[config.mk]
export PLATFORM = ihp-sg13g2
export DESIGN_NAME = spike_rate_encoder_flat
export DESIGN_NICKNAME = d
export VERILOG_FILES = /design/src/rtl/spike_rate_encoder_if.sv /design/src/rtl/spike_rate_encoder.sv /design/src/flat_wrapper.sv
export SDC_FILE = /design/constraint.sdc
export NUM_CORES = 1
export LEC_CHECK = 0
export BUFFER_PORTS_ARGS = -buffer_cell sg13g2_buf_1
export CORE_MARGIN = 24
export CORE_UTILIZATION = 58
export DETAILED_ROUTE_END_ITERATION = 6
export PLACE_DENSITY = 0.81
export SETUP_SLACK_MARGIN = 0.15
export SLEW_MARGIN = 5
export SYNTH_ARGS = -nofsm -noshare
export SYNTH_HDL_FRONTEND = slang
export SYNTH_SLANG_ARGS = --single-unit
[constraint.sdc]
create_clock -name clk -period 1.8 [get_ports clk]
set_clock_uncertainty 0.05 [all_clocks]
set_input_delay 0.09 -clock clk [delete_from_list [all_inputs] [get_ports clk]]
set_output_delay 0.09 -clock clk [all_outputs]
set_load 0.02 [all_outputs]
[src/rtl/spike_rate_encoder_if.sv]
// Pixel stream in, spike bus out, for spike_rate_encoder.
// Handshake: a pixel moves on a rising clk edge where pixel_valid and pixel_ready are both 1;
// pixel_data must be stable while pixel_valid is 1, and pixel_ready never depends on pixel_valid.
interface spike_rate_encoder_if #(
  parameter int NUM_INPUTS  = 4,
  parameter int PIXEL_WIDTH = 8
);
  logic                   pixel_valid;
  logic                   pixel_ready;
  logic [PIXEL_WIDTH-1:0] pixel_data;
  logic                   start;
  logic                   busy;
  logic [NUM_INPUTS-1:0]  spike_out;
  logic                   spike_valid;
  logic                   neuron_rst;
  logic                   done;

  modport slave (
    input  pixel_valid, pixel_data, start,
    output pixel_ready, busy, spike_out, spike_valid, neuron_rst, done
  );

  modport master (
    output pixel_valid, pixel_data, start,
    input  pixel_ready, busy, spike_out, spike_valid, neuron_rst, done
  );
endinterface

[src/rtl/spike_rate_encoder.sv]
// Rate encoder: buffers NUM_INPUTS pixels, then emits NUM_STEPS spike vectors per start.
// Define SPIKE_ENC_DETERMINISTIC_EN for phase-accumulator spikes instead of LFSR comparison.
module spike_rate_encoder #(
  parameter int          NUM_INPUTS  = 4,
  parameter int          PIXEL_WIDTH = 8,
  parameter int          NUM_STEPS   = 16,
  parameter logic [15:0] LFSR_SEED   = 16'hACE1
) (
  input  logic                clk,
  input  logic                rst,
  spike_rate_encoder_if.slave bus,
  output logic [2:0]          state_dbg,
  output logic [15:0]         lfsr_dbg
);

  localparam int IDX_W  = (NUM_INPUTS > 1) ? $clog2(NUM_INPUTS) : 1;
  localparam int STEP_W = (NUM_STEPS > 1) ? $clog2(NUM_STEPS) : 1;
  localparam logic [15:0] SEED = (LFSR_SEED == 16'h0000) ? 16'h0001 : LFSR_SEED;

  // Encoding is visible on state_dbg: IDLE=0 LOAD=1 ARMED=2 RUN=3 DONE=4.
  typedef enum logic [2:0] {
    S_IDLE  = 3'd0,
    S_LOAD  = 3'd1,
    S_ARMED = 3'd2,
    S_RUN   = 3'd3,
    S_DONE  = 3'd4
  } state_t;

  state_t                 state_q, state_d;
  logic [IDX_W-1:0]       idx_q;
  logic [STEP_W-1:0]      step_q;
  logic [15:0]            lfsr_q, lfsr_next;
  logic [PIXEL_WIDTH-1:0] pix_buf [NUM_INPUTS];
  logic [NUM_INPUTS-1:0]  spike_d, spike_q;
  logic                   spike_valid_q, neuron_rst_q, done_q;
  logic                   xfer, last_xfer, launch, last_step, fire;

  assign xfer      = bus.pixel_valid && bus.pixel_ready;
  assign last_xfer = xfer && (idx_q == IDX_W'(NUM_INPUTS - 1));
  assign launch    = (state_q == S_ARMED) && bus.start;
  assign last_step = (step_q == STEP_W'(NUM_STEPS - 1));
  // The first spike is issued on the start edge so it lines up with neuron_rst.
  assign fire      = launch || ((state_q == S_RUN) && !last_step);
  assign lfsr_next = {lfsr_q[14:0], lfsr_q[15] ^ lfsr_q[13] ^ lfsr_q[12] ^ lfsr_q[10]};

  always_ff @(posedge clk) begin
    if (rst) state_q <= S_IDLE;
    else     state_q <= state_d;
  end

  always_comb begin
    state_d         = state_q;
    bus.pixel_ready = 1'b0;
    bus.busy        = 1'b1;
    case (state_q)
      S_IDLE: begin
        bus.pixel_ready = 1'b1;
        bus.busy        = 1'b0;
        if (xfer) state_d = last_xfer ? S_ARMED : S_LOAD;
      end
      S_LOAD: begin
        bus.pixel_ready = 1'b1;
        if (last_xfer) state_d = S_ARMED;
      end
      S_ARMED: if (bus.start) state_d = S_RUN;
      S_RUN:   if (last_step) state_d = S_DONE;
      S_DONE:  state_d = S_IDLE;
      default: state_d = S_IDLE;
    endcase
  end

`ifdef SPIKE_ENC_DETERMINISTIC_EN
  logic [PIXEL_WIDTH-1:0] acc_q [NUM_INPUTS];
  logic [PIXEL_WIDTH:0]   sum   [NUM_INPUTS];

  for (genvar i = 0; i < NUM_INPUTS; i++) begin : g_acc
    assign sum[i]     = {1'b0, launch ? PIXEL_WIDTH'(0) : acc_q[i]} + {1'b0, pix_buf[i]};
    assign spike_d[i] = sum[i][PIXEL_WIDTH];
  end

  always_ff @(posedge clk) begin
    if (rst) begin
      for (int i = 0; i < NUM_INPUTS; i++) acc_q[i] <= '0;
    end else if (fire) begin
      for (int i = 0; i < NUM_INPUTS; i++) acc_q[i] <= sum[i][PIXEL_WIDTH-1:0];
    end
  end
`else
  // Each input sees the LFSR rotated by its index, so inputs are decorrelated per step.
  function automatic logic [PIXEL_WIDTH-1:0] rnd_bits(input logic [15:0] x, input int k);
    return PIXEL_WIDTH'((x << k) | (x >> (16 - k)));
  endfunction

  for (genvar i = 0; i < NUM_INPUTS; i++) begin : g_cmp
    assign spike_d[i] = rnd_bits(lfsr_q, i % 16) < pix_buf[i];
  end
`endif

  always_ff @(posedge clk) begin
    if (rst) begin
      idx_q         <= '0;
      step_q        <= '0;
      lfsr_q        <= SEED;
      spike_q       <= '0;
      spike_valid_q <= 1'b0;
      neuron_rst_q  <= 1'b0;
      done_q        <= 1'b0;
      for (int i = 0; i < NUM_INPUTS; i++) pix_buf[i] <= '0;
    end else begin
      neuron_rst_q  <= launch;
      done_q        <= (state_q == S_RUN) && last_step;
      spike_valid_q <= fire;
      spike_q       <= fire ? spike_d : '0;
      if (xfer) idx_q <= last_xfer ? '0 : idx_q + IDX_W'(1);
      for (int i = 0; i < NUM_INPUTS; i++) begin
        if (xfer && (idx_q == IDX_W'(i))) pix_buf[i] <= bus.pixel_data;
      end
      if (launch)                                step_q <= '0;
      else if ((state_q == S_RUN) && !last_step) step_q <= step_q + STEP_W'(1);
      if (fire) lfsr_q <= lfsr_next;
    end
  end

  assign bus.spike_out   = spike_q;
  assign bus.spike_valid = spike_valid_q;
  assign bus.neuron_rst  = neuron_rst_q;
  assign bus.done        = done_q;
  assign state_dbg       = state_q;
  assign lfsr_dbg        = lfsr_q;

endmodule

[src/flat_wrapper.sv]
// flat-port wrapper written by rule: the top's interface ports become plain ports
module spike_rate_encoder_flat 
#(
  parameter int          NUM_INPUTS  = 4,
  parameter int          PIXEL_WIDTH = 8,
  parameter int          NUM_STEPS   = 16,
  parameter logic [15:0] LFSR_SEED   = 16'hACE1
)
  (clk, rst, state_dbg, lfsr_dbg, bus_pixel_valid, bus_pixel_data, bus_start, bus_pixel_ready, bus_busy, bus_spike_out, bus_spike_valid, bus_neuron_rst, bus_done);
  spike_rate_encoder_if #(.NUM_INPUTS(NUM_INPUTS), .PIXEL_WIDTH(PIXEL_WIDTH)) bus_i ();
  input  logic clk;
  input  logic rst;
  output logic [2:0] state_dbg;
  output logic [15:0] lfsr_dbg;
  input wire logic [$bits(bus_i.pixel_valid)-1:0] bus_pixel_valid;
  input wire logic [$bits(bus_i.pixel_data)-1:0] bus_pixel_data;
  input wire logic [$bits(bus_i.start)-1:0] bus_start;
  output wire logic [$bits(bus_i.pixel_ready)-1:0] bus_pixel_ready;
  output wire logic [$bits(bus_i.busy)-1:0] bus_busy;
  output wire logic [$bits(bus_i.spike_out)-1:0] bus_spike_out;
  output wire logic [$bits(bus_i.spike_valid)-1:0] bus_spike_valid;
  output wire logic [$bits(bus_i.neuron_rst)-1:0] bus_neuron_rst;
  output wire logic [$bits(bus_i.done)-1:0] bus_done;
  assign bus_i.pixel_valid = bus_pixel_valid;
  assign bus_i.pixel_data = bus_pixel_data;
  assign bus_i.start = bus_start;
  assign bus_pixel_ready = bus_i.pixel_ready;
  assign bus_busy = bus_i.busy;
  assign bus_spike_out = bus_i.spike_out;
  assign bus_spike_valid = bus_i.spike_valid;
  assign bus_neuron_rst = bus_i.neuron_rst;
  assign bus_done = bus_i.done;
  spike_rate_encoder #(.NUM_INPUTS(NUM_INPUTS), .PIXEL_WIDTH(PIXEL_WIDTH), .NUM_STEPS(NUM_STEPS), .LFSR_SEED(LFSR_SEED)) u_core (.clk(clk), .rst(rst), .bus(bus_i), .state_dbg(state_dbg), .lfsr_dbg(lfsr_dbg));
endmodule
After elaboration in Yosys (flattened, before gate mapping) --
Memory sizes are Yosys's and may differ from the RTL's. Cells that the tools add are included.
Storage, ports and cells: bits in writable memories 32, memories kept 1, latch bits 0, word-level logic and storage cells 80, output and inout port bits 28, bits in read-only memories 0, register bits after elaboration 32
Memories:
- u_core.pix_buf | words 4, width 8, rd ports 4, clocked after Yosys merged registers in 0, wr ports 4, RTL line spike_rate_encoder.sv:33 | logic [PIXEL_WIDTH-1:0] pix_buf [NUM_INPUTS];
Operators by class: magnitude comparators 4, div/mod/pow operators 0, bitwise operators 11, muxes and demuxes 27, equality and inequality tests 11, add/subtract/negate cells 2, multipliers 0, shift-type cells 0, reduce and logical (&&, ||, !) cells 16
Operators by type and width (number):
- < comparator 8 bit | 4
- 2-to-1 mux 8 bit | 4
- 2-to-1 mux 1 bit | 16
- 2-to-1 mux 3 bit | 4
- case mux 3 bit (4 select lines) | 1
- logical AND 1 bit | 8
- OR 8 x 1 -> 8 bit | 1
- OR 8 x 2 -> 8 bit | 1
- OR 8 x 3 -> 8 bit | 1
- == test 3 x 2 -> 1 bit, second input constant | 2
- != test 2 x 1 -> 1 bit, second input constant | 3
- OR reduction 2 bit | 3
- adder 4 x 1 -> 4 bit, second input constant | 1
- == test 2 bit, second input constant | 2
- == test 4 bit, second input constant | 1
- 2-to-1 mux 2 bit | 2
- OR 1 bit | 4
- AND reduction 4 bit | 1
- == test 3 x 1 -> 1 bit, second input constant | 1
- zero test 3 bit | 1
- XOR 1 bit | 3
- adder 2 x 1 -> 2 bit, second input constant | 1
- == test 2 x 1 -> 1 bit, second input constant | 1
- zero test 2 bit | 1
- 4 further kinds | 4

Logic depth before layout (Yosys ltp) --
Gate-level depths: netlist (run 1).
word-level depth 9, depth in mapped cells 8, depth with buffers taken out 6

Least setup slack after synthesis (run 1) --
Ideal clock, no wire load.
path kind register to register, from register u_core.state_q[1], in the netlist u_core.state_dbg[1], to memory u_core.pix_buf[0][2], arrival 1194 ps, setup slack 440 ps, path buffers 2, setup time 117 ps, cell stages (with the launch flop) 8, cells stage by stage dfrbpq_1 -> nor2_1 -> nand2_1 -> nor3_1 -> and2_1 -> buf_2 -> buf_4 -> a21o_1
RTL lines:
- from (decl) | RTL line spike_rate_encoder.sv:29 | state_t state_q, state_d;
- from (signal assigned) | RTL line spike_rate_encoder.sv:48 | else state_q <= state_d;
- to (decl) | RTL line spike_rate_encoder.sv:33

Worst setup path in the final report (run 1) --
from register u_core.step_q[2], to register u_core.lfsr_q[11], in the netlist u_core.lfsr_dbg[11]
Between the ends: word-level cells in the longest chain between the ends 4
RTL lines:
- from (decl) | RTL line spike_rate_encoder.sv:31 | logic [STEP_W-1:0] step_q;
- from (signal assigned) | RTL line spike_rate_encoder.sv:119 | else if ((state_q == S_RUN) && !last_step) step_q <= step_q + STEP_W'(1);
- == test 4 bit | RTL line spike_rate_encoder.sv:41 | assign last_step = (step_q == STEP_W'(NUM_STEPS - 1));
- zero test 1 bit | RTL line spike_rate_encoder.sv:43 | assign fire = launch || ((state_q == S_RUN) && !last_step);
- logical AND 1 bit | RTL line spike_rate_encoder.sv:43
- logical OR 1 bit | RTL line spike_rate_encoder.sv:43
- to (signal assigned) | RTL line spike_rate_encoder.sv:120 | if (fire) lfsr_q <= lfsr_next;
- to (decl) | RTL line spike_rate_encoder.sv:32 | logic [15:0] lfsr_q, lfsr_next;
No other way between the ends. A chain may end at the register's enable or synchronous reset.

==> impl_results.md, run 1 <==
- Status: finished, violations left
- Failing checks: fanout limit
- Area contributors post-synth: dfrbpq_1, mux2_1, nand2_1, a21oi_1, nand2b_1
- CTS sink cnt: 64
- Power density over cell area: 435 mW/mm²
- Core area: 0.0100 mm²
- RSZ-0062 raised after global routing: no
- Synthesized area per cell: 16.5 µm²
- Max layer used: Metal5
- Final nets: 507
- Setup Buffers After CTS: 0
- N_taps: 0
- Final Power: 0.00317 W
- Via-per-instance ratio: roughly 5.6
- Setup crit start kind: register
- Pins Over Slew Limit: 0
- Critical path buffers and inverters: 1
- Vias in the first global route: 2723
- Hold Startpoint: u_core.pix_buf[0][0]
- Post-route minimum period: 1510 ps
- Relative slew slack: 0.866
- DRC viols: 0
- WHS Path Cells: 2
- First-pass GRT wire length: between 15 and 20 mm
- CTS resizes: 0
- Synth-to-Final Area Change: 19.3%
- Total gr overflow: 0
- Worst min path class: register to register
- CP Cell Sequence: and2_2 -> nand4_1 -> o21ai_1 -> or2_1 -> buf_1 -> mux2_2 -> or2_1
- Final GP Congestion: approximately 0.47
- Die width: around 150 µm
- Routed len/inst: 21.6 µm
- IO Count: 40
- Crit-path slowest cell: nand4_1
- Yosys cell types: 34
- Cell Area, Placed: 0.00672 mm²
- Critical Path Max Stage Delay: about 250 ps
- Cell mode on critical path: or2_1
- Pins over their fanout limit: 1
- Initial core utilization: 0.608
- Crit path kind: register to register
- CTS Buffer Depth: 2
- Final Setup Violations: 0
- Sequential element share of the synthesized area: 0.513
- Ratio of cells with drive above 1 in the final layout: 0.0527
- Fin util: 0.725
- Max cap viols: 0
- CP top delay family: simple AND/OR/NAND/NOR gates
- Final period util: 0.841
- Peak Freq: 661 MHz
- CTS buffer count: 17
- Yosys top cell by area: dfrbpq_1
- Port buffer count: 39
- Worst-margin pin slew: 335 ps
- Metal2 WL: between 5 and 6 mm
- Antenna violations before repair: 0
- Synth Register Bits: 64
- Vias: 2751
- Critical Path AT: 1680 ps
- Skew-Pair Late Insertion Delay: 330 ps
- R2R cell count: 7
- Cell count after synthesis: 371
- Top-count cell post-synth: dfrbpq_1
- Top cells by count, synth: dfrbpq_1, nand2_1, a21oi_1, nand2b_1, nor2b_1
- Fin Setup TNS: 0 ps
- YS warnings: 1
- Hold Fails Final Rpt: 0
- Critical path required time: 1960 ps
- Largest net degree at the start of global routing: 17
- Dpl cells: ~470
- WL Metal4: 526 µm
- Std-Cell Rows: 26
- Die ar.: 0.0227 mm²
- Reg2reg start: u_core.step_q[2]
- Root Driver: buf_4
- Initial drt markers: 225
- Hold endpoint: u_core.pix_buf[0][0]
- GRT Total Usage: 0.0680
- 1st-pass router iterations: 4
- R2r setup slk: 290 ps
- Post-Route WL: 10.6 mm
- Final instance area: 0.00729 mm²
- Endpoint of the worst register-to-register path: u_core.lfsr_dbg[11]
- Die extent in y: 151 µm
- Lkg Pwr: 211 nW
- Crit. End Element: register
- CTS tree: done
- Synthesized area: 0.00611 mm²
- Main synth FF type: dfrbpq_1
- Clock transition at path regs: roughly 30 ps
- H-tree depth reported by CTS: 4
- Critical-path maximum fanout: 5
- Max rail drop VDD: approximately 0.0043 V
- Dpl hpwl: 8.38 mm
- Metal3 WL: around 4.5 mm
- Top-area cell type share of the netlist area: 0.513
- Remaining antenna violation count: 0
- Post-Layout Cell Count: 493
- Ant diodes: 0
==> how the worst max path moves through the flow <==
stage / start / endpoint / slack [ps] / cells after the start
after floorplan: u_core.state_dbg[1] / u_core.pix_buf[0][2] / 440 / 7
after global placement: u_core.step_q[2] / u_core.lfsr_dbg[10] / 380 / 7
after detailed placement: u_core.step_q[2] / u_core.lfsr_dbg[11] / 320 / 7
after CTS: u_core.step_q[2] / u_core.lfsr_dbg[11] / 300 / 7
after global routing: u_core.step_q[2] / u_core.lfsr_dbg[11] / 160 / 7
final: u_core.step_q[2] / u_core.lfsr_dbg[11] / 290 / 7
==> where the power goes <==
| part | internal (W) | switching, W |
|---|---|---|
| Sequential | 0.00195 | 0.0000217 |
| Clock | 0.000668 | 0.000371 |
| Combinational | 0.0000715 | 0.0000883 |
| Total | 0.00269 | 0.000481 |
==> cell families (layout without fill, tap and decap cells) <==
logic type                Yosys count  count (layout)  share of synthesized area
and+or+nand+nor                   163             163                      0.227
xor gates and xnor gates            5               5                     0.0119
other                               1              64                    0.00119
AOI/OAI and AO/OA                  68              68                      0.112
DFF                                64              64                      0.513
buffers and inverters              46             105                     0.0618
muxes                              24              24                     0.0725
==> worst reg2reg max path: stages, from the launching register on <==
cell and delay (ps):
dfrbpq_1 200, and2_2 130, nand4_1 250, o21ai_1 140
or2_1 180, buf_1 160, mux2_2 200, or2_1 100
==> layout make-up <==
cell class                 count  area, µm²
clock buffer                  17        392
fill                         468       2760
inverter                      16       87.1
multi-input combinational    260       2590
sequential                    64       3140
tie                           64        464
timing repair buffer          72        622
==> cells in the final DEF (no fill, tap or decap), types with 5 or more instances in the layout <==
cell           count
nor3_1            10
a221oi_1           9
dfrbpq_1          64
inv_1             16
tiehi             64
nand3_1            5
buf_1             61
nand2_1           48
and2_1             5
nor2b_1           27
nor2_1            21
buf_8             16
o21ai_1           26
a21oi_1           27
or2_1              8
dlygate4sd3_1     11
mux2_1            20
nand2b_1          27
==> sequential cells by signal, indices dropped and copies added (netlist names) <==
signal                  cells
u_core.bus.neuron_rst       1
u_core.bus.spike_out        4
u_core.idx_q                2
u_core.bus.done             1
u_core.bus.spike_valid      1
u_core.pix_buf             32
u_core.lfsr_dbg            16
u_core.state_dbg            3
u_core.step_q               4
==> stage by stage <==
stage,worst slack (ps),hold slack (ps)
2_1_floorplan,440,136
6_report,286,258
3_3_place_gp,384,235
3_5_place_dp,321,245
4_1_cts,295,256
5_1_grt,157,264
==> routing by layer <==
| layer | track usage | vias up |
|---|---|---|
| Metal1 | - | 1462 |
| Metal2 | 0.179 | 1199 |
| Metal3 | 0.101 | 87 |
| Metal4 | 0.00124 | 3 |
| Metal5 | 0 | - |
==> repair_timing <==
| item | in CTS | in global routing |
|---|---|---|
| hold buffers | 11 | 0 |
| setup endpoints to repair | 0 | 0 |
| hold endpoints to repair | 34 | 0 |
(Power assumes the default switching activity.)
==> inputs of run 2 (changes only) <==
==> constraint.sdc (replaced) <==
create_clock -name clk -period 1.5 [get_ports clk]
set_clock_uncertainty 0.05 [all_clocks]
set_input_delay 0.075 -clock clk [delete_from_list [all_inputs] [get_ports clk]]
set_output_delay 0.075 -clock clk [all_outputs]
set_load 0.02 [all_outputs]
==> run 2 against run 1 <==
  * The flow still finishes with violations (fanout limit)
  * Clock-buffer cell count unchanged
  * First-iteration DRC count fell by 18%
  * Cell area is 0.77% higher
  * Critical path type unchanged
  * Critical endpoint is now u_core.lfsr_dbg[10]
  * Largest cell class unchanged
==> impl_results.md, run 2 (synthesis results as in run 1) <==
- Post-route minimum period: about 1300 ps
- CTS tree: done
- Final GP Congestion: 0.485
- Final Setup Violations: 0
- Ratio of cells with drive above 1 in the final layout: 0.0640
- Remaining antenna violation count: 0
- Clock transition at path regs: 30 ps
- Worst min path class: input pin to register
- Core area: approximately 0.010 mm²
- Pins Over Slew Limit: 0
- Vias: 2728
- Post-Route WL: 10.8 mm
- Commonest cells after routing, fill and taps aside: buf_1, dfrbpq_1, tiehi
- Total gr overflow: 0
- Fillers: between 400 and 500
- Routed len/inst: about 22 µm
- Worst-margin pin slew: 263 ps
- Antenna violations before repair: 0
- Crit. End Element: register
- Reg with most FFs: u_core.pix_buf
- Die extent in y: 151 µm
- Hold Startpoint: rst
- Initial drt markers: 185
- Skew-Pair Late Insertion Delay: 330 ps
- Area of the multi-input gates: 0.00260 mm²
- Root Driver: buf_4
- Fin Setup TNS: 0 ps
- Crit path kind: register to register
- R2R cell count: 7
- Vias in the first global route: 2742
- Setup crit start kind: register
- 1st-pass router iterations: 4
- Reg2reg start: u_core.step_q[2]
- Pins over their fanout limit: 1
- Max rail drop VDD: 0.00564 V
- First-pass GRT wire length: 16.9 mm
- Commonest non-fill, non-tap cell in the layout: buf_1
- CTS buffer count: 17
- GRT Total Usage: 0.0681
- CTS sink cnt: 64
- Hold Fails Final Rpt: 0
- Crit-path slowest cell: dfrbpq_1
- Critical Path Max Stage Delay: 200 ps
- Die width: 151 µm
- N_taps: 0
- Status: finished, violations left
- Endpoint of the worst register-to-register path: u_core.lfsr_dbg[10]
- CTS Buffer Depth: 2
- Std-Cell Rows: 26
- Max reg flops: 32
- Dpl hpwl: 8.20 mm
- Failing checks: fanout limit
- Max cap viols: 0
- Final period util: 0.872
- Critical path required time: 1670 ps
- Critical-path maximum fanout: 5
- IO Count: 40
- Die ar.: 0.0227 mm²
- DRC viols: 0
- Lkg Pwr: approximately 210 nW
- WHS Path Cells: 3
- Critical Path AT: 1470 ps
- Power density over cell area: 519 mW/mm²
- Final instance area: 0.00734 mm²
- Hold endpoint: u_core.pix_buf[3][3]
- Peak Freq: 764 MHz
- Largest net degree at the start of global routing: 17
- Relative slew slack: 0.895
- Ant diodes: 0
- Synth-to-Final Area Change: 20.3%
- Initial core utilization: 0.608
- Port buffer count: 39
- R2r setup slk: 190 ps
- RSZ-0062 raised after global routing: yes
- Via-per-instance ratio: 5.46
- Sequential Area: 0.00314 mm²
- CP Cell Sequence: and2_2 -> nand4_1 -> o21ai_1 -> or2_2 -> buf_2 -> mux2_2 -> or2_1
- Final nets: just over 500
- H-tree depth reported by CTS: 4
- Cell Area, Placed: 0.00672 mm²
[run 2: cell count changes in the layout (fill, tap and decap cells not counted), sizes merged]
cell,delta
buf,+8
dlygate4sd3,-1
[run 2: metrics by stage]
step | utilization | setup WS (ps) | instances | hold WS (ps) | total power [W]
floorplan | - | 231 | 434 | 121 | 0.00251
global placement | 0.669 | 182 | 465 | 234 | 0.00255
detailed placement | 0.669 | 126 | 465 | 243 | 0.00256
CTS | 0.724 | 182 | 492 | 24.5 | 0.00383
global route | 0.731 | 105 | 500 | 46.5 | 0.00394
finish | 0.731 | 192 | 500 | 36.4 | 0.00381
[run 2: area by class of cell]
type,count,share of cell area
Multi-Input combinational cell,260,0.354
Timing Repair Buffer,79,0.0909
Inverter,16,0.0119
Tie cell,64,0.0632
Sequential cell,64,0.427
Clock buffer,17,0.0534
[run 2: worst max-delay path by stage]
stage	from	endpoint	depth (start not counted)
after detailed placement	u_core.step_q[2]	u_core.lfsr_dbg[5]	7
final	u_core.step_q[2]	u_core.lfsr_dbg[10]	7
after CTS	u_core.step_q[2]	u_core.lfsr_dbg[5]	7
after global placement	u_core.step_q[2]	u_core.lfsr_dbg[5]	7
after global routing	u_core.step_q[2]	u_core.lfsr_dbg[10]	7
after floorplan	u_core.step_q[2]	u_core.lfsr_dbg[15]	8
[run 2: metal layers]
layer,routed length (µm),up-vias,share of wire,global-route usage
Metal3,4400,48,0.41,0.0997
Metal1,-,1480,-,-
Metal5,0,-,0,0
Metal2,6090,1200,0.57,0.181
Metal4,253,0,0.024,0.00124
[run 2: where the power goes]
group / total [W] / switching, W / internal [W]
Sequential: 0.00237 / 0.0000266 / 0.00234
Combinational: 0.000196 / 0.000109 / 0.0000874
Clock: 0.00125 / 0.000450 / 0.000801
Total: 0.00381 / 0.000585 / 0.00323
[run 2: repair_timing]
| action | CTS | global route |
|---|---|---|
| pin swaps | 0 | 2 |
| hold buffers | 10 | 0 |
| endpoints found under the hold margin | 35 | 0 |
| setup buffers | 0 | 8 |
| resized for setup | 1 | 4 |
| endpoints found under the setup margin | 1 | 14 |
[run 2: worst max-delay path: cells and delay by family (launching register included)]
kind / cells / cell delay, ps
AOI/OAI and AO/OA: 1 / 110
buffers and inverters: 1 / 110
DFF: 1 / 200
muxes: 1 / 180
and+or+nand+nor: 4 / 530
==> inputs of run 3 (changes only) <==
==> constraint.sdc (replaced) <==
create_clock -name clk -period 1.22 [get_ports clk]
set_clock_uncertainty 0.05 [all_clocks]
set_input_delay 0.061 -clock clk [delete_from_list [all_inputs] [get_ports clk]]
set_output_delay 0.061 -clock clk [all_outputs]
set_load 0.02 [all_outputs]
==> run 3 against run 2 <==
  * The run still ends with fanout limit unresolved
  * Routed wire length is 16% higher
  * Setup slack got worse by 180 ps
  * Non-clock buffer count is 27 higher
  * Largest cell class unchanged
  * Highest routed layer is now Metal5
==> impl_results.md, run 3 (synthesis results as in run 1) <==
- Skew-Pair Late Insertion Delay: roughly 330 ps
- Metal4 Use GR: 0.00515
- Metal2 WL: between 6 and 7 mm
- Core area: about 0.01 mm²
- WHS Path Cells: 5
- Worst-margin pin slew: 215 ps
- Post-Layout Cell Count: 540
- WL Metal4: 891 µm
- Fin util: 0.792
- Post-route minimum period: approximately 1200 ps
- Max rail drop VDD: 0.0104 V
- Final period util: 0.990
- Final GP Congestion: 0.494
- R2r setup slk: roughly 12 ps
- Metal3 WL: ~4.8 mm
- Largest net degree at the start of global routing: 17
- Critical Path AT: ~1400 ps
- CTS tree: done
- Total gr overflow: 0
- R2R cell count: 7
- Power density over cell area: between 600 and 700 mW/mm²
- Final Setup Violations: 0
- P_sw: 0.000794 W
- Pins Over Slew Limit: 0
- Lkg Pwr: about 180 nW
- Dpl hpwl: 8.66 mm
- Critical path required time: 1380 ps
- GRT Total Usage: 0.0759
- Int Pwr: ~0.0041 W
- Commonest cells after routing, fill and taps aside: buf_1, tiehi, dfrbpq_1
- Antenna violations before repair: 0
- Cell Area, Placed: 0.00681 mm²
- Metal2 GRT Util: 0.205
- Std-Cell Rows: 26
- Clock network power share: 0.348
- Max reg flops: 32
- Die ar.: 0.0227 mm²
- Status: finished, violations left
- GRT Metal3 Usage: 0.106
- Hold Fails Final Rpt: 0
- Setup crit start kind: register
- Critical-path maximum fanout: 6
- Relative slew slack: 0.914
- DRC viols: 0
- Clock transition at path regs: 30 ps
- N_taps: 0
- Final instance area: about 0.008 mm²
- CTS Buffer Depth: 2
- Fin Setup TNS: 0 ps
- Initial drt markers: 316
- H-tree depth reported by CTS: 4
- Failing checks: fanout limit
- Port buffer count: 39
- Post-Route WL: 12.4 mm
- Ratio of cells with drive above 1 in the final layout: 0.180
- Remaining antenna violation count: 0
- Dpl cells: 471
- Crit path kind: register to register
- Via-per-instance ratio: 5.62
- Share of total power in combinational logic: 0.059
- RSZ-0062 raised after global routing: yes
- Max cap viols: 0
- Pins over their fanout limit: 1
- Switch share: 0.161
- Commonest non-fill, non-tap cell in the layout: buf_1
- Routed len/inst: 23.0 µm
- IO Count: 40
- First-pass GRT wire length: between 15 and 20 mm
- Final nets: 541
- Vias: between 3k and 4k
- Vias in the first global route: 2928
- Ant diodes: 0
- Initial core utilization: 0.608
- Worst min path class: input pin to register
- Reg with most FFs: u_core.pix_buf
- Sequential share of power: 0.593
- CTS buffer count: 17
- Hold slack final: 181 ps
- Fillers: 411
- CTS sink cnt: 64
- Crit. End Element: register
- Die extent in y: ~150 µm
- Root Driver: buf_4
- Synth-to-Final Area Change: 30.3%
- Peak Freq: around 830 MHz
- Busiest grt layer: Metal2
- Die width: between 150 and 200 µm
- 1st-pass router iterations: 4
==> run 3: cell types whose count changed in the layout (fill, tap and decap cells not counted), sizes merged <==
| cell | change |
|---|---|
| buf | +39 |
| dlygate4sd3 | +1 |
==> run 3: final timing paths <==
kind,startpoint,end
max reg2reg,u_core.step_q[3],u_core.lfsr_dbg[11]
min,bus_start,u_core.bus.spike_valid
max,u_core.step_q[3],u_core.lfsr_dbg[11]
min reg2reg,u_core.pix_buf[0][1],u_core.pix_buf[0][1]
==> run 3: through the flow <==
step	worst slack (ps)	total power, W
global placement	22.9	0.00315
detailed placement	-16.2	0.00316
floorplan	-34.8	0.00311
finish	11.7	0.00492
global route	-73.4	0.00507
CTS	75.5	0.00491
==> run 3: final cells by class <==
class	instances	area [µm²]	share of cell area
Timing Repair Buffer	106	1030	0.130
Inverter	16	88.9	0.0112
Sequential cell	64	3160	0.397
Multi-Input combinational cell	260	2730	0.343
Tie cell	64	464	0.0584
Clock buffer	30	486	0.0611
==> run 3: worst max-delay path, cell delays in order (launching register included) <==
cell      delay, ps
dfrbpq_2        190
and2_2          110
nand4_1         150
o21ai_1          90
or2_1           130
buf_8           100
mux2_2          170
or2_1           100
==> run 3: what timing repair did <==
item / 4_1_cts / 5_1_grt
resized for setup: 22 / 38
endpoints found under the setup margin: 43 / 61
hold buffers: 11 / 0
gates cloned: 0 / 0
pin swaps: 15 / 19
hold endpoints to repair: 36 / 0
setup buffers: 17 / 11
==> run 3: power groups by stage <==
stage	Sequential [W]	Clock, W	Combinational [W]
floorplan	0.00293	0	0.000176
global placement	0.00294	0	0.000212
detailed placement	0.00294	0	0.000218
CTS	0.00291	0.00174	0.000261
global route	0.00292	0.00183	0.000321
finish	0.00291	0.00171	0.000291
==> run 3: layer usage <==
| metal | up-vias | part of all wire |
|---|---|---|
| Metal4 | 3 | 0.072 |
| Metal3 | 133 | 0.39 |
| Metal1 | 1548 | - |
| Metal2 | 1349 | 0.54 |
| Metal5 | - | 0.00097 |
